[src/rtl/line_fill_buffer_if.sv]
// Handshake bundle between the line fill buffer, the cache controller,
// main memory and imem.
interface line_fill_buffer_if #(
    parameter int unsigned ADDR_W = 32,
    parameter int unsigned DATA_W = 32
);
    logic              fill_req;
    logic [ADDR_W-1:0] fill_addr;
    logic              drain_cl;
    logic              re_mm;
    logic [ADDR_W-1:0] addr_mm;
    logic [DATA_W-1:0] data_mm;
    logic              mem_valid_mm;
    logic              full_cl;
    logic              we_imem;
    logic [ADDR_W-1:0] addr_imem;
    logic [DATA_W-1:0] data_imem;
    logic              fill_done;
    logic              busy;

    modport slave (
        input  fill_req, fill_addr, drain_cl, data_mm, mem_valid_mm,
        output re_mm, addr_mm, full_cl, we_imem, addr_imem, data_imem, fill_done, busy
    );

    modport master (
        output fill_req, fill_addr, drain_cl, data_mm, mem_valid_mm,
        input  re_mm, addr_mm, full_cl, we_imem, addr_imem, data_imem, fill_done, busy
    );
endinterface

[src/rtl/line_fill_buffer.sv]
// Cache-line fill engine: fetches one line from main memory word by word,
// then writes the buffered line into imem one word per cycle.
module line_fill_buffer #(
    parameter int unsigned ADDR_W         = 32,
    parameter int unsigned DATA_W         = 32,
    parameter int unsigned WORDS_PER_LINE = 4
) (
    input  logic               clk,
    input  logic               reset,
    input  logic               clr,
    line_fill_buffer_if.slave  bus
);
    localparam int unsigned WCNT_W   = $clog2(WORDS_PER_LINE);
    localparam int unsigned BYTE_OFF = $clog2(DATA_W / 8);
    localparam int unsigned OFF      = WCNT_W + BYTE_OFF;
    localparam logic [WCNT_W-1:0] LAST = WCNT_W'(WORDS_PER_LINE - 1);

    typedef enum logic [1:0] {IDLE, FETCH, FULL, DRAIN} state_t;

    state_t            state;
    logic [WCNT_W-1:0] wcnt;
    logic [ADDR_W-1:0] base;
    logic [DATA_W-1:0] line_buf [WORDS_PER_LINE];
    logic [ADDR_W-1:0] word_addr;
    logic              unused_fill_addr_low;

    // base has its low OFF bits cleared, so OR-ing the word offset never carries
    assign word_addr = base | (ADDR_W'(wcnt) << BYTE_OFF);
    assign unused_fill_addr_low = ^bus.fill_addr[OFF-1:0];

    always_ff @(posedge clk) begin
        if (reset || clr) begin
            state    <= IDLE;
            wcnt     <= '0;
            base     <= '0;
            line_buf <= '{default: '0};
        end else begin
            case (state)
                IDLE: begin
                    if (bus.fill_req) begin
                        base  <= {bus.fill_addr[ADDR_W-1:OFF], {OFF{1'b0}}};
                        wcnt  <= '0;
                        state <= FETCH;
                    end
                end
                FETCH: begin
                    if (bus.mem_valid_mm) begin
                        line_buf[wcnt] <= bus.data_mm;
                        if (wcnt == LAST) begin
                            wcnt  <= '0;
                            state <= FULL;
                        end else begin
                            wcnt <= wcnt + 1'b1;
                        end
                    end
                end
                FULL: begin
                    if (bus.drain_cl) begin
                        wcnt  <= '0;
                        state <= DRAIN;
                    end
                end
                DRAIN: begin
                    if (wcnt == LAST) begin
                        wcnt  <= '0;
                        state <= IDLE;
                    end else begin
                        wcnt <= wcnt + 1'b1;
                    end
                end
                default: state <= IDLE;
            endcase
        end
    end

    always_comb begin
        bus.re_mm     = 1'b0;
        bus.addr_mm   = '0;
        bus.full_cl   = 1'b0;
        bus.we_imem   = 1'b0;
        bus.addr_imem = '0;
        bus.data_imem = '0;
        bus.fill_done = 1'b0;
        bus.busy      = (state != IDLE);
        case (state)
            FETCH: begin
                bus.re_mm   = 1'b1;
                bus.addr_mm = word_addr;
            end
            FULL: bus.full_cl = 1'b1;
            DRAIN: begin
                bus.we_imem   = 1'b1;
                bus.addr_imem = word_addr;
                bus.data_imem = line_buf[wcnt];
                bus.fill_done = (wcnt == LAST);
            end
            default: ;
        endcase
    end
endmodule

[src/flat_wrapper.sv]
// flat-port wrapper written by rule: the top's interface ports become plain ports
module line_fill_buffer_flat 
#(
    parameter int unsigned ADDR_W         = 32,
    parameter int unsigned DATA_W         = 32,
    parameter int unsigned WORDS_PER_LINE = 4
)
  (clk, reset, clr, bus_fill_req, bus_fill_addr, bus_drain_cl, bus_data_mm, bus_mem_valid_mm, bus_re_mm, bus_addr_mm, bus_full_cl, bus_we_imem, bus_addr_imem, bus_data_imem, bus_fill_done, bus_busy);
  line_fill_buffer_if #(.ADDR_W(ADDR_W), .DATA_W(DATA_W)) bus_i ();
  input  logic clk;
  input  logic reset;
  input  logic clr;
  input wire logic [$bits(bus_i.fill_req)-1:0] bus_fill_req;
  input wire logic [$bits(bus_i.fill_addr)-1:0] bus_fill_addr;
  input wire logic [$bits(bus_i.drain_cl)-1:0] bus_drain_cl;
  input wire logic [$bits(bus_i.data_mm)-1:0] bus_data_mm;
  input wire logic [$bits(bus_i.mem_valid_mm)-1:0] bus_mem_valid_mm;
  output wire logic [$bits(bus_i.re_mm)-1:0] bus_re_mm;
  output wire logic [$bits(bus_i.addr_mm)-1:0] bus_addr_mm;
  output wire logic [$bits(bus_i.full_cl)-1:0] bus_full_cl;
  output wire logic [$bits(bus_i.we_imem)-1:0] bus_we_imem;
  output wire logic [$bits(bus_i.addr_imem)-1:0] bus_addr_imem;
  output wire logic [$bits(bus_i.data_imem)-1:0] bus_data_imem;
  output wire logic [$bits(bus_i.fill_done)-1:0] bus_fill_done;
  output wire logic [$bits(bus_i.busy)-1:0] bus_busy;
  assign bus_i.fill_req = bus_fill_req;
  assign bus_i.fill_addr = bus_fill_addr;
  assign bus_i.drain_cl = bus_drain_cl;
  assign bus_i.data_mm = bus_data_mm;
  assign bus_i.mem_valid_mm = bus_mem_valid_mm;
  assign bus_re_mm = bus_i.re_mm;
  assign bus_addr_mm = bus_i.addr_mm;
  assign bus_full_cl = bus_i.full_cl;
  assign bus_we_imem = bus_i.we_imem;
  assign bus_addr_imem = bus_i.addr_imem;
  assign bus_data_imem = bus_i.data_imem;
  assign bus_fill_done = bus_i.fill_done;
  assign bus_busy = bus_i.busy;
  line_fill_buffer #(.ADDR_W(ADDR_W), .DATA_W(DATA_W), .WORDS_PER_LINE(WORDS_PER_LINE)) u_core (.clk(clk), .reset(reset), .clr(clr), .bus(bus_i));
endmodule
[config.mk]
export PLATFORM = ihp-sg13g2
export DESIGN_NAME = line_fill_buffer_flat
export DESIGN_NICKNAME = d
export VERILOG_FILES = /design/src/rtl/line_fill_buffer_if.sv /design/src/rtl/line_fill_buffer.sv /design/src/flat_wrapper.sv
export SDC_FILE = /design/constraint.sdc
export NUM_CORES = 1
export LEC_CHECK = 0
export BUFFER_PORTS_ARGS = -buffer_cell sg13g2_buf_2
export CAP_MARGIN = 20
export CORE_MARGIN = 20
export CORE_UTILIZATION = 40
export CTS_CLUSTER_SIZE = 7
export DETAILED_ROUTE_END_ITERATION = 7
export GPL_ROUTABILITY_DRIVEN = 0
export HOLD_SLACK_MARGIN = 0.12
export PLACE_DENSITY = 0.59
export SLEW_MARGIN = 10
export SYNTH_ARGS = -nofsm -noshare
export SYNTH_HDL_FRONTEND = slang
export SYNTH_SLANG_ARGS = --single-unit
[constraint.sdc]
create_clock -name clk -period 1.3 [get_ports clk]
set_input_delay 0.065 -clock clk [delete_from_list [all_inputs] [get_ports clk]]
set_output_delay 0.065 -clock clk [all_outputs]
set_load 0.02 [all_outputs]
[ihp-sg13g2_excerpts/config.mk]
# From ihp-sg13g2/config.mk (excerpt)
# The design's config.mk overrides what is set with ?=.
export DONT_USE_CELLS += \
sg13g2_lgcp_1 \
sg13g2_sighold \
sg13g2_slgcp_1 \
sg13g2_dfrbp_2
export MIN_ROUTING_LAYER    ?= Metal2
export MAX_ROUTING_LAYER    ?= Metal5
[ihp-sg13g2_excerpts/tech.lef]
# From ihp-sg13g2/lef/sg13g2_tech.lef (excerpt)
LAYER Metal1
  TYPE ROUTING ;
  DIRECTION HORIZONTAL ;
  PITCH 0.42 ;
  WIDTH 0.16 ;
END Metal1
LAYER Metal2
  TYPE ROUTING ;
  DIRECTION VERTICAL ;
  PITCH 0.48 ;
  WIDTH 0.20 ;
END Metal2
LAYER Metal3
  TYPE ROUTING ;
  DIRECTION HORIZONTAL ;
  PITCH 0.42 ;
  WIDTH 0.20 ;
END Metal3
LAYER Metal4
  TYPE ROUTING ;
  DIRECTION VERTICAL ;
  PITCH 0.48 ;
  WIDTH 0.20 ;
END Metal4
LAYER Metal5
  TYPE ROUTING ;
  DIRECTION HORIZONTAL ;
  PITCH 0.42 ;
  WIDTH 0.20 ;
END Metal5
# From ihp-sg13g2/lef/sg13g2_stdcell.lef (excerpt)
SITE CoreSite
  CLASS CORE ;
  SIZE 0.48 BY 3.78 ;
END CoreSite
[ihp-sg13g2_excerpts/setRC.tcl]
# From ihp-sg13g2/setRC.tcl (excerpt)
# kohm/um and pF/um, for estimates until the routed wires are extracted.
set_layer_rc -layer Metal2 -resistance 2.53519E-03 -capacitance 1.69121E-04
set_layer_rc -layer Metal3 -resistance 1.54329E-03 -capacitance 1.82832E-04
set_layer_rc -layer Metal4 -resistance 6.31424E-04 -capacitance 1.66454E-04
set_layer_rc -layer Metal5 -resistance 6.84051E-04 -capacitance 8.57431E-05
set_wire_rc -signal -resistance 2.07259E-03 -capacitance 1.73072E-04
set_wire_rc -clock -resistance 2.48603E-03 -capacitance 1.44812E-04
[ihp-sg13g2_excerpts/cells.lib]
/* Parts of the Liberty data used for synthesis and timing (excerpt, values as in the source). It
   holds, for a selection of cell families, the type with the most instances after synthesis of the
   first run. It also covers part of the worst setup path after layout of the first run. Delay
   tables are given for some arcs of that path, cut to the rows and columns near its slews and
   loads. Of an arc's conditions, only those that set its delay on the path are kept. Other cells,
   attributes and tables are omitted. */
/* ihp-sg13g2/lib/sg13g2_stdcell_typ_1p20V_25C.lib */
library (sg13g2_stdcell_typ_1p20V_25C) {
  delay_model : table_lookup;
  capacitive_load_unit (1,pf);
  leakage_power_unit : "1pW";
  time_unit : "1ns";
  voltage_unit : "1V";
  input_threshold_pct_fall : 50;
  input_threshold_pct_rise : 50;
  nom_temperature : 25;
  nom_voltage : 1.2;
  output_threshold_pct_fall : 50;
  output_threshold_pct_rise : 50;
  slew_lower_threshold_pct_fall : 20;
  slew_lower_threshold_pct_rise : 20;
  slew_upper_threshold_pct_fall : 80;
  slew_upper_threshold_pct_rise : 80;
  operating_conditions (sg13g2_stdcell_typ_1p20V_25C) {
    process : 1;
    temperature : 25;
    voltage : 1.2;
  }
  lu_table_template (TIMING_DELAY_7x7ds1) {
    variable_1 : input_net_transition;
    variable_2 : total_output_net_capacitance;
  }
  cell (sg13g2_a21oi_1) {
    area : 9.072;
    cell_leakage_power : 114.477;
    pin (Y) {
      direction : "output";
      function : "!((A1*A2)+B1)";
      max_capacitance : 0.3;
    }
    pin (A1) {
      direction : "input";
      capacitance : 0.00301392;
    }
    pin (A2) {
      direction : "input";
      capacitance : 0.00304949;
    }
    pin (B1) {
      direction : "input";
      capacitance : 0.00287829;
    }
  }
  cell (sg13g2_and2_1) {
    area : 9.072;
    cell_leakage_power : 137.61;
    pin (X) {
      direction : "output";
      function : "(A*B)";
      max_capacitance : 0.3;
    }
    pin (A) {
      direction : "input";
      capacitance : 0.00254256;
    }
    pin (B) {
      direction : "input";
      capacitance : 0.00253612;
    }
  }
  cell (sg13g2_and2_2) {
    area : 10.8864;
    pin (X) {
      direction : "output";
      function : "(A*B)";
      max_capacitance : 0.6;
      timing () {
        related_pin : "B";
        timing_sense : positive_unate;
        timing_type : combinational;
        cell_fall (TIMING_DELAY_7x7ds1) {
          index_1 ("0.0186, 0.0966");
          index_2 ("0.001, 0.0468");
          values ( \
            "0.074497, 0.139171", \
            "0.114146, 0.179688" \
          );
        }
      }
    }
    pin (A) {
      direction : "input";
      capacitance : 0.00253864;
    }
    pin (B) {
      direction : "input";
      capacitance : 0.00255322;
    }
  }
  cell (sg13g2_buf_1) {
    area : 7.2576;
    pin (X) {
      direction : "output";
      function : "A";
      max_capacitance : 0.3;
      timing () {
        related_pin : "A";
        timing_sense : positive_unate;
        timing_type : combinational;
        cell_rise (TIMING_DELAY_7x7ds1) {
          index_1 ("0.0186, 0.0966");
          index_2 ("0.001, 0.0234");
          values ( \
            "0.0497009, 0.115315", \
            "0.0829743, 0.149228" \
          );
        }
      }
    }
    pin (A) {
      direction : "input";
      capacitance : 0.00226339;
    }
  }
  cell (sg13g2_buf_8) {
    area : 23.5872;
    pin (X) {
      direction : "output";
      function : "A";
      max_capacitance : 2.4;
      timing () {
        related_pin : "A";
        timing_sense : positive_unate;
        timing_type : combinational;
        cell_fall (TIMING_DELAY_7x7ds1) {
          index_1 ("0.0186, 0.0966");
          index_2 ("0.001, 0.1872, 0.312");
          values ( \
            "0.0630408, 0.128584, 0.164302", \
            "0.100198, 0.166951, 0.202729" \
          );
        }
      }
    }
    pin (A) {
      direction : "input";
      capacitance : 0.00856578;
    }
  }
  cell (sg13g2_dfrbpq_1) {
    area : 48.9888;
    cell_leakage_power : 510.516;
    pin (Q) {
      direction : "output";
      function : "IQ";
      max_capacitance : 0.3;
    }
    pin (CLK) {
      direction : "input";
      capacitance : 0.00276968;
    }
    pin (D) {
      direction : "input";
      capacitance : 0.00141962;
    }
    pin (RESET_B) {
      direction : "input";
      capacitance : 0.00508666;
    }
    ff (IQ,IQN) {
      clear : "RESET_B'";
      clocked_on : "CLK";
      next_state : "D";
    }
  }
  cell (sg13g2_dfrbpq_2) {
    area : 50.8032;
    pin (Q) {
      direction : "output";
      function : "IQ";
      max_capacitance : 0.6;
      timing () {
        related_pin : "CLK";
        timing_sense : non_unate;
        timing_type : rising_edge;
        cell_rise (TIMING_DELAY_7x7ds1) {
          index_1 ("0.0186, 0.0966");
          index_2 ("0.001, 0.0468");
          values ( \
            "0.167479, 0.239245", \
            "0.205028, 0.276785" \
          );
        }
      }
    }
    pin (CLK) {
      direction : "input";
      capacitance : 0.00277906;
    }
    pin (D) {
      direction : "input";
      capacitance : 0.00142328;
    }
    pin (RESET_B) {
      direction : "input";
      capacitance : 0.00513072;
    }
    ff (IQ,IQN) {
      clear : "RESET_B'";
      clocked_on : "CLK";
      next_state : "D";
    }
  }
  cell (sg13g2_mux4_1) {
    area : 38.1024;
    pin (X) {
      direction : "output";
      function : "(A0*(!S0*!S1))+(A1*(S0*!S1))+(A2*(!S0*S1))+(A3*(S0*S1))";
      max_capacitance : 0.3;
      timing () {
        related_pin : "S0";
        timing_sense : negative_unate;
        timing_type : combinational;
        when : "(A2 * !A3 * S1)";
        cell_fall (TIMING_DELAY_7x7ds1) {
          index_1 ("0.0186, 0.0966");
          index_2 ("0.001, 0.0234");
          values ( \
            "0.194835, 0.275779", \
            "0.234428, 0.315231" \
          );
        }
      }
    }
    pin (A0) {
      direction : "input";
      capacitance : 0.0027824;
    }
    pin (A1) {
      direction : "input";
      capacitance : 0.00275974;
    }
    pin (A2) {
      direction : "input";
      capacitance : 0.00278105;
    }
    pin (A3) {
      direction : "input";
      capacitance : 0.00284281;
    }
    pin (S0) {
      direction : "input";
      capacitance : 0.00824878;
    }
    pin (S1) {
      direction : "input";
      capacitance : 0.00501805;
    }
  }
  cell (sg13g2_nand2_1) {
    area : 7.2576;
    cell_leakage_power : 81.2456;
    pin (Y) {
      direction : "output";
      function : "!(A*B)";
      max_capacitance : 0.3;
    }
    pin (A) {
      direction : "input";
      capacitance : 0.00288593;
    }
    pin (B) {
      direction : "input";
      capacitance : 0.00297812;
    }
  }
}
== Cells and area after synthesis of the first run, for the excerpt's cell types ==
Cells by type
  nand2_1: number 286, area of all instances 2075.7 sq um
  dfrbpq_1: number 160, area of all instances 7838.2 sq um
  a21oi_1: number 129, area of all instances 1170.3 sq um
  and2_1: number 94, area of all instances 852.8 sq um
  buf_1: number 46, area of all instances 333.8 sq um
  mux4_1: number 32, area of all instances 1219.3 sq um
  buf_8: number 7, area of all instances 165.1 sq um
  other types (23): number 120, area of all instances 1366.2 sq um
  all cells: number 874, area of all instances 15021.4 sq um

== Worst setup path after layout of the first run, arc by arc ==
Extracted parasitics: loads include the wires, and delays are computed at the effective capacitance, not at the whole load.
Launch
  path type: reg-to-output
  clock arrival at the launching flip-flop: 0.3662 ns
Arc by arc
  dfrbpq_2: arc CLK -> Q, edge in and out rise -> rise, input wire delay 0.0000 ns, slew at the input 0.0254 ns, fanout 3, load 0.0333 pF, arc delay 0.2212 ns
  buf_16: arc A -> X, edge in and out rise -> rise, input wire delay 0.0004 ns, slew at the input 0.0782 ns, fanout 7, load 0.0823 pF, arc delay 0.1003 ns
  buf_1: arc A -> X, edge in and out rise -> rise, input wire delay 0.0022 ns, slew at the input 0.0356 ns, fanout 1, load 0.0115 pF, arc delay 0.0878 ns
  mux4_1: arc S0 -> X, edge in and out rise -> fall, input wire delay 0.0001 ns, slew at the input 0.0554 ns, fanout 1, load 0.0049 pF, arc delay 0.2275 ns
  and2_2: arc B -> X, edge in and out fall -> fall, input wire delay 0.0000 ns, slew at the input 0.0431 ns, fanout 1, load 0.0174 pF, arc delay 0.1100 ns
  buf_8: arc A -> X, edge in and out fall -> fall, input wire delay 0.0004 ns, slew at the input 0.0413 ns, fanout 1, load 0.0240 pF, arc delay 0.0819 ns
End of the path
  data arrival time: 1.1985 ns
  required time: 1.2350 ns
  setup slack: 0.0365 ns

==> impl_metrics.ini, run 1 <==
[run_status]
outcome = complete, but fails checks
violations = max-fanout violations

[hold_path]
worstHoldPathType = primary input to register
holdPathStages = 4
worst_hold_startpoint = clr
whs_endpoint = u_core.line_buf[74]

[floorplanning]
pin_count = 171
start_util = 0.411
nWellTaps = 0
fp.dieW_um = 234
die_h_um = 234
core_area_mm2 = 0.0366
fp.dieArea_mm2 = 0.0547
rows = 50

[cts]
clk_pin_slew_ns = 0.03
clk_latency_ns = 0.37
htree_levels = 5
cts-root-buf = buf_8
cts_buffer_depth = 3
numCtsBuffers = 49
cts_sinks = 160
cts_tree = built

[synthesis]
synth-warning-count = 1
ys_seq_area_frac = 0.522
syn_inst = 874
ys_ff_latch = 160
synth.avg_cell_area_um2 = 17.2
synthDistinctLibCells = 30
synth_area_mm2 = 0.0150

[worst_setup_path]
r2r_start = u_core.state[0]
r2r_cells = 6
path_class = register to primary output
r2r_end = u_core.base[5]
end_kind = primary output
ff2ff_setup_slack_ns = 0.09
arrival_ns = 1.20
crit_fanout = 7
required_ns = 1.24
critPathLaunchType = register

[global_route]
grt_pass1_vias = 7626
use_metal2 = 0.204
use_metal3 = 0.133
global_route.usage.metal4 = 0.00128
grt_pass1_wl_mm = 52.4
grt.total_usage = 0.0828
grt.busiest_layer = Metal2
grt_max_degree = 17
antenna_found_initial = 0
grt-ovfl-total = 0

[timing]
finalCriticalPeriod_ns = 1.26
drv_fanout = 1
hold_ws_ns = 0.146
post-route-period-util = 0.972
worstMarginPinSlew_ns = 0.287
slew_violations = 0
rsz0062_at_grt = true
finalSetupViolCount = 0
finClkSkew_ns = 0.00705
final-hold-violation-count = 0
max_freq_ghz = 0.791
fin_ws_ns = 0.0365
slew_headroom = 0.886

[layout]
fin_nets = 1437
area_growth_pct = 43.0
num_antenna_cells = 0
drive_gt1_frac = 0.257
fillCellCount = 1966
stdcell_area_mm2 = 0.0215
final_util = 0.588

[job]
maxCapViolations = 0

[drt]
first_pass_iters = 4
post_drt_via_cell_ratio = 5.16
drt-total-wl_mm = 34.2
wl_per_cell_um = 25.1
vias = 7049
drtIter0Drc = 261
drcViolationCount = 0
ant_nets = 0

[pwr]
leakage_nw = 1090
power_density_mw_per_mm2 = 585
vdd_drop_max_mv = 27.2
power_w = 0.0126

[placed_design]
place_area_mm2 = 0.0181
dpl.hpwl_mm = 25.9
dp_slack_ns = 0.135
port_buffers = 162
[routing by layer]
metal,part of all wire,routed length (um),vias to the layer above
Metal1,-,-,3877
Metal2,0.56,19000,3114
Metal3,0.44,14900,58
Metal4,0.0091,313,0
Metal5,0,0,-
[Yosys cell counts]
| cell type | count | area [um^2] |
|---|---|---|
| nand2_1 | 286 | 2080 |
| dfrbpq_1 | 160 | 7840 |
| a21oi_1 | 129 | 1170 |
| and2_1 | 94 | 853 |
| buf_1 | 46 | 334 |
| mux4_1 | 32 | 1220 |
| a21oi_2 | 30 | 435 |
| nand2_2 | 30 | 327 |
| buf_2 | 25 | 227 |
| buf_8 | 7 | 165 |
| o21ai_1 | 4 | 36.3 |
| nor2_1 | 3 | 21.8 |
| nor2b_1 | 3 | 27.2 |
| or2_1 | 3 | 27.2 |
| inv_1 | 2 | 10.9 |
| mux2_1 | 2 | 36.3 |
| nand3_1 | 2 | 18.1 |
| nor3_1 | 2 | 18.1 |
| nor3_2 | 2 | 32.7 |
| or3_1 | 2 | 25.4 |
| and3_1 | 1 | 12.7 |
| buf_4 | 1 | 14.5 |
| nand2b_1 | 1 | 9.07 |
| nand2b_2 | 1 | 14.5 |
| nand4_1 | 1 | 10.9 |
| nor2_2 | 1 | 10.9 |
| nor4_2 | 1 | 21.8 |
| or4_1 | 1 | 14.5 |
| tiehi | 1 | 7.26 |
| tielo | 1 | 7.26 |
[stage by stage]
step,cells,TNS [ns]
2_1_floorplan,1036,0
3_3_place_gp,1242,0
3_5_place_dp,1242,0
4_1_cts,1361,-0.000666
5_1_grt,1365,-0.886
6_report,1365,0
[cell type report]
class / instances / area [um^2] / share of cell area
sequential: 160 / 7850 / 0.365
inverter: 2 / 10.9 / 0.000507
tie: 164 / 1190 / 0.0554
multi-input combinational: 631 / 6430 / 0.299
clock buffer: 49 / 1500 / 0.0700
timing repair buffer: 359 / 4500 / 0.209
[cell families after synthesis]
family / count (synthesis) / synth area share
and+or+nand+nor: 434 / 0.234
AOI/OAI and AO/OA: 163 / 0.109
DFF: 160 / 0.522
buffers and inverters: 81 / 0.0500
muxes: 34 / 0.0836
other: 2 / 0.000966
[where the power goes]
part / total (W) / internal, W / switching, W
Combinational: 0.000553 / 0.000275 / 0.000278
Clock: 0.00528 / 0.00365 / 0.00163
Sequential: 0.00673 / 0.00672 / 0.0000169
[cells in the final DEF, fill, tap and decap left out, drive strengths merged]
cell type and n:
and2 94, mux2 2, or4 1, nand4 1
or3 2, inv 2, nor4 1, dlygate4sd3 68
tielo 4, nor3 4, nand2 316, nor2 4
nor2b 3, o21ai 4, buf 340, and3 1
a21oi 159, or2 3, nand3 2, tiehi 160
nand2b 2, mux4 32, dfrbpq 160
[registers in the layout, indices dropped and copies added, names as in the netlist]
| signal | cells |
|---|---|
| u_core.wcnt | 2 |
| u_core.state | 2 |
| u_core.line_buf | 128 |
| u_core.base | 28 |
[worst max-delay path by stage]
stage | endpoint | depth (start not counted) | start
global route | bus_addr_imem[25] | 5 | u_core.state[0]
floorplan | u_core.line_buf[68] | 6 | u_core.wcnt[0]
detailed placement | u_core.line_buf[104] | 6 | u_core.state[1]
finish | bus_data_imem[29] | 5 | u_core.wcnt[0]
CTS | bus_data_imem[30] | 5 | u_core.wcnt[0]
global placement | u_core.line_buf[104] | 6 | u_core.state[0]
[critical path, stage by stage (launching register included)]
cell	delay (ns)
dfrbpq_2	0.22
buf_16	0.10
buf_1	0.09
mux4_1	0.23
and2_2	0.11
buf_8	0.08
[repair_timing]
action                                  in CTS  in global routing
gates resized for setup                     44                 46
hold buffers                                68                  0
pin swaps                                    0                 14
setup buffers                                2                  4
endpoints found under the setup margin      88                 83
endpoints found under the hold margin      159                  0
(Power assumes the default switching activity.)
==> inputs of run 2 (changes only) <==
--- a/config.mk
+++ b/config.mk
@@ -7,14 +7,15 @@
 export LEC_CHECK = 0
 export BUFFER_PORTS_ARGS = -buffer_cell sg13g2_buf_2
 export CAP_MARGIN = 20
+export CELL_PAD_IN_SITES_DETAIL_PLACEMENT = 1
+export CELL_PAD_IN_SITES_GLOBAL_PLACEMENT = 2
 export CORE_MARGIN = 20
-export CORE_UTILIZATION = 40
+export CORE_UTILIZATION = 37
 export CTS_CLUSTER_SIZE = 7
 export DETAILED_ROUTE_END_ITERATION = 7
 export GPL_ROUTABILITY_DRIVEN = 0
 export HOLD_SLACK_MARGIN = 0.12
-export PLACE_DENSITY = 0.59
-export SLEW_MARGIN = 10
+export PLACE_DENSITY = 0.79
 export SYNTH_ARGS = -nofsm -noshare
 export SYNTH_HDL_FRONTEND = slang
 export SYNTH_SLANG_ARGS = --single-unit
==> constraint.sdc (replaced) <==
create_clock -name clk -period 1.19 [get_ports clk]
set_input_delay 0.0595 -clock clk [delete_from_list [all_inputs] [get_ports clk]]
set_output_delay 0.0595 -clock clk [all_outputs]
set_load 0.02 [all_outputs]
==> impl_metrics.ini, run 2 (synthesized netlist as in run 1, its figures left out) <==
[run_status]
outcome = complete, but fails checks
violations = max-fanout violations, negative setup slack

[layout]
drive_gt1_frac = 0.296
reg_top3 = u_core.line_buf x128, u_core.base x28
final_common_cell = nand2_1
fin_nets = 1471
num_antenna_cells = 0
largest_register = u_core.line_buf
largest_reg_flops = 128
stdcell_area_mm2 = 0.0233
area_growth_pct = 55.3
final_cell_mix = nand2_1 (282), tiehi (160), dfrbpq_1 (156), buf_8 (146), a21oi_1 (127)

[worst_setup_path]
cpPeakStageDelay_ns = 0.23
crit_end = u_core.line_buf[84]
path_common_cell = buf_8
ff2ff_setup_slack_ns = -0.13
critPathLaunchType = register
path_cells = buf_1, buf_8, nand3_1, nor3_2, buf_2, buf_8, buf_8, nand2_2, a21oi_2
cp_slowest_cell = dfrbpq_2
r2r_end = u_core.line_buf[84]
crit_fanout = 7
end_kind = register
crit_buf_inv = 5
critPathTopFamily = buffers and inverters
startpoint = u_core.wcnt[0]
required_ns = 1.43
arrival_ns = 1.56
r2r_start = u_core.wcnt[0]
r2r_cells = 9
path_class = register to register
crit_cells = 9

[floorplanning]
pin_count = 171
nWellTaps = 0
rows = 52
die_h_um = 241
core_area_mm2 = 0.0395
start_util = 0.380
fp.dieArea_mm2 = 0.0583
fp.dieW_um = 241

[pwr]
vdd_drop_max_mv = 9.27
pwr-share-comb = 0.049
sw_frac_of_total = 0.159
pwr-share-seq = 0.530
switchingPower_w = 0.00220
leakage_nw = 1110
p_int_w = 0.0117
power_density_mw_per_mm2 = 594
clkPwrFrac = 0.421

[cts]
numCtsBuffers = 49
cts_tree = built
clk_pin_slew_ns = 0.03
cts_sinks = 160
cts_buffer_depth = 3
htree_levels = 5
cts-root-buf = buf_8
clk_latency_ns = 0.37

[timing]
rsz0062_at_grt = true
drv_fanout = 1
slew_headroom = 0.914
final-hold-violation-count = 0
finalSetupViolCount = 157
hold_ws_ns = 0.177
finClkSkew_ns = 0.00593
worstMarginPinSlew_ns = 0.216
slew_violations = 0
finalCriticalPeriod_ns = 1.32
post-route-period-util = 1.11
fin_ws_ns = -0.128
max_freq_ghz = 0.759

[placed_design]
dpl.hpwl_mm = 28.2
place_area_mm2 = 0.0183
port_buffers = 162

[global_route]
grt_pass1_wl_mm = 59.4
antenna_found_initial = 0
grt.total_usage = 0.0882
grt_max_degree = 17
grt-ovfl-total = 0
grt_pass1_vias = 8180

[drt]
vias = 7396
wl_per_cell_um = 28.8
drt-total-wl_mm = 40.2
first_pass_iters = 4
drtIter0Drc = 328
post_drt_via_cell_ratio = 5.29
drcViolationCount = 0
ant_nets = 0

[hold_path]
worstHoldPathType = primary input to register

[job]
maxCapViolations = 0
## run 2: cell count changes in the layout (fill, tap and decap cells not counted), moves of 3 or more
cell / before / now
and2_2: 7 / 21
nand2_2: 30 / 34
buf_8: 72 / 146
and2_1: 87 / 73
dlygate4sd3_1: 68 / 65
buf_4: 22 / 14
buf_1: 65 / 62
buf_16: 21 / 34
nand2_1: 286 / 282
buf_2: 160 / 121
## run 2: power by group through the flow
| stage | combinational [W] | sequential, W | clock [W] |
|---|---|---|---|
| floorplan | 0.000246 | 0.00741 | 0 |
| global placement | 0.000460 | 0.00741 | 0 |
| detailed placement | 0.000463 | 0.00742 | 0 |
| CTS | 0.000637 | 0.00735 | 0.00589 |
| global route | 0.000740 | 0.00735 | 0.00614 |
| finish | 0.000677 | 0.00736 | 0.00583 |
## run 2: routing by layer
metal	share of wire	track usage	wire (um)
Metal5	0	0	0
Metal4	0.0076	0.000225	304
Metal3	0.42	0.137	16800
Metal2	0.57	0.225	23100
## run 2: how the worst min path moves through the flow
stage / start / end / slack (ns) / cells past startpoint
final: reset / u_core.line_buf[54] / 0.18 / 4
after CTS: reset / u_core.line_buf[54] / 0.16 / 4
after detailed placement: bus_fill_addr[5] / u_core.base[5] / 0.24 / 3
after floorplan: bus_data_mm[1] / u_core.line_buf[65] / 0.16 / 2
after global routing: reset / u_core.line_buf[54] / 0.19 / 4
after global placement: bus_fill_addr[27] / u_core.base[27] / 0.23 / 3
## run 2: stage by stage
| step | instances | worst slack, ns | total power, W | TNS [ns] | utilization |
|---|---|---|---|---|---|
| after floorplan | 1036 | 0.170 | 0.00765 | 0 | - |
| after global routing | 1399 | -0.198 | 0.0142 | -22.13 | 0.590 |
| after global placement | 1241 | 0.0373 | 0.00787 | 0 | 0.462 |
| after detailed placement | 1241 | 0.0180 | 0.00788 | 0 | 0.462 |
| final | 1399 | -0.128 | 0.0139 | -10.29 | 0.590 |
| after CTS | 1373 | -0.122 | 0.0139 | -7.85 | 0.563 |
## run 2: repair_timing
item                                    in CTS  in global routing
gates cloned                                 0                  0
endpoints found under the setup margin      97                236
pin swaps                                   23                 15
hold buffers                                65                  0
resized for setup                          120                108
setup buffers                               18                 27
hold endpoints to repair                   159                  0
## run 2: area by class of cell
cell class	count	area (um^2)
multi-input combinational	631	6490
tie	164	1190
clock buffer	49	1500
fill	2451	16200
sequential	160	7850
inverter	2	10.9
timing repair buffer	393	6290
## run 2: worst min-delay path, stage by stage
cell and delay (ns):
buf_2 0.05, or2_1 0.18, buf_2 0.18, a21oi_1 0.04
==> inputs of run 3 (changes only) <==
--- a/config.mk
+++ b/config.mk
@@ -10,12 +10,12 @@
 export CELL_PAD_IN_SITES_DETAIL_PLACEMENT = 1
 export CELL_PAD_IN_SITES_GLOBAL_PLACEMENT = 2
 export CORE_MARGIN = 20
-export CORE_UTILIZATION = 37
-export CTS_CLUSTER_SIZE = 7
+export CORE_UTILIZATION = 38
+export CTS_BUF_LIST = sg13g2_buf_8
 export DETAILED_ROUTE_END_ITERATION = 7
 export GPL_ROUTABILITY_DRIVEN = 0
 export HOLD_SLACK_MARGIN = 0.12
-export PLACE_DENSITY = 0.79
+export PLACE_DENSITY = 0.81
 export SYNTH_ARGS = -nofsm -noshare
 export SYNTH_HDL_FRONTEND = slang
 export SYNTH_SLANG_ARGS = --single-unit
==> impl_metrics.ini, run 3 (synthesized netlist as in run 1, its figures left out) <==
[layout]
final_cell_mix = nand2_1 (285), tiehi (160), dfrbpq_1 (156), buf_2 (144), a21oi_1 (129)
largest_reg_flops = 128
fillCellCount = 2465
num_antenna_cells = 0
largest_register = u_core.line_buf
stdcell_area_mm2 = 0.0219
drive_gt1_frac = 0.282
reg_top3 = u_core.line_buf x128, u_core.base x28
fin_nets = 1452
final_util = 0.573
final_common_cell = nand2_1
area_growth_pct = 45.9

[worst_setup_path]
path_class = register to primary output
critPathLaunchType = register
crit_fanout = 8
cp_slowest_cell = mux4_1
end_kind = primary output
required_ns = 1.13
arrival_ns = 1.19
cpPeakStageDelay_ns = 0.24
path_cells = buf_8, buf_16, buf_16, mux4_1, and2_1, buf_8

[pwr]
switchingPower_w = 0.00199
sw_frac_of_total = 0.157
pwr-share-seq = 0.581
clkPwrFrac = 0.368
power_w = 0.0127
power_density_mw_per_mm2 = 578
p_int_w = 0.0107
leakage_nw = 1060
pwr-share-comb = 0.051
vdd_drop_max_mv = 11.1

[placed_design]
dp_slack_ns = -0.0224
port_buffers = 162
dpl.hpwl_mm = 28.3
place_area_mm2 = 0.0182

[drt]
first_pass_iters = 4
wl_per_cell_um = 28.1
metal3_length_mm = 15.8
drcViolationCount = 0
post_drt_via_cell_ratio = 5.25
vias = 7241
drtIter0Drc = 271
drt-total-wl_mm = 38.8
route.layer.metal2.wl_mm = 22.7
wl_metal4_um = 249
ant_nets = 0

[timing]
drv_fanout = 1
fin_ws_ns = -0.0639
finalSetupViolCount = 24
worstMarginPinSlew_ns = 0.195
max_freq_ghz = 0.798
rsz0062_at_grt = true
slew_headroom = 0.922
post-route-period-util = 1.05
finClkSkew_ns = 0.00639
finalCriticalPeriod_ns = 1.25
hold_ws_ns = 0.160
final-hold-violation-count = 0
slew_violations = 0

[cts]
numCtsBuffers = 49
cts_sinks = 160
clk_pin_slew_ns = 0.03
clk_latency_ns = 0.31
cts_buffer_depth = 3
cts-root-buf = buf_8
htree_levels = 5
cts_tree = built

[floorplanning]
core_area_mm2 = 0.0382
fp.dieArea_mm2 = 0.0570
die_h_um = 239
nWellTaps = 0
start_util = 0.393
pin_count = 171
fp.dieW_um = 239
rows = 51

[global_route]
grt_pass1_wl_mm = 57.2
antenna_found_initial = 0
grt-ovfl-total = 0
grt_max_degree = 17
grt.total_usage = 0.0866
grt_pass1_vias = 7837

[run_status]
violations = max-fanout violations, negative setup slack
outcome = complete, but fails checks

[job]
maxCapViolations = 0

[hold_path]
worstHoldPathType = primary input to register
[run 3: worst max-delay path: cells and delay by family, from the launching register on]
| family | cells | cell delay (ns) |
|---|---|---|
| multiplexers | 1 | 0.24 |
| buffers and inverters | 4 | 0.34 |
| AND/OR/NAND/NOR | 1 | 0.11 |
| flip-flops | 1 | 0.20 |
[run 3: final timing paths]
| path | start | to | slack, ns | depth (start not counted) |
|---|---|---|---|---|
| worst min-delay path | clr | u_core.line_buf[77] | 0.16 | 5 |
| worst max register to register | u_core.state[0] | u_core.line_buf[80] | 0.01 | 8 |
| worst max-delay path | u_core.wcnt[0] | bus_data_imem[0] | -0.06 | 6 |
| worst min register to register | u_core.line_buf[120] | u_core.line_buf[120] | 0.29 | 2 |
[run 3: area by class of cell]
cell class	count	area [um^2]	share of cell area
clock buffers	49	1160	0.0527
inverters	2	10.9	0.000497
multi-input cells	631	6460	0.295
flip-flops and latches	160	7850	0.358
tie cells	164	1190	0.0543
repair buffers	374	5250	0.240
[run 3: layer usage]
metal   track usage  vias to the layer above  share of wire
Metal1            -                     3906              -
Metal2        0.227                     3287           0.58
Metal3        0.130                       48           0.41
Metal4            0                        0         0.0064
Metal5            0                        -              0
[run 3: what timing repair did]
item                                   4_1_cts  5_1_grt
gates cloned                                 0        0
setup endpoints to repair                  113      222
hold buffers                                62        1
gates resized for setup                     53       96
endpoints found under the hold margin      158        1
pin swaps                                    4       12
setup buffers                                7       19
[run 3: stage by stage]
stage	setup TNS, ns	instances
after floorplan	0	1036
after global placement	-0.00859	1242
after detailed placement	-0.233	1242
after CTS	-1.51	1360
after global routing	-6.03	1380
final	-0.661	1380
[run 3: power groups by stage]
stage	logic, W	clock network [W]	registers [W]
finish	0.000648	0.00465	0.00736
global route	0.000709	0.00496	0.00735
CTS	0.000610	0.00472	0.00735
detailed placement	0.000458	0	0.00742
global placement	0.000453	0	0.00742
floorplan	0.000246	0	0.00741
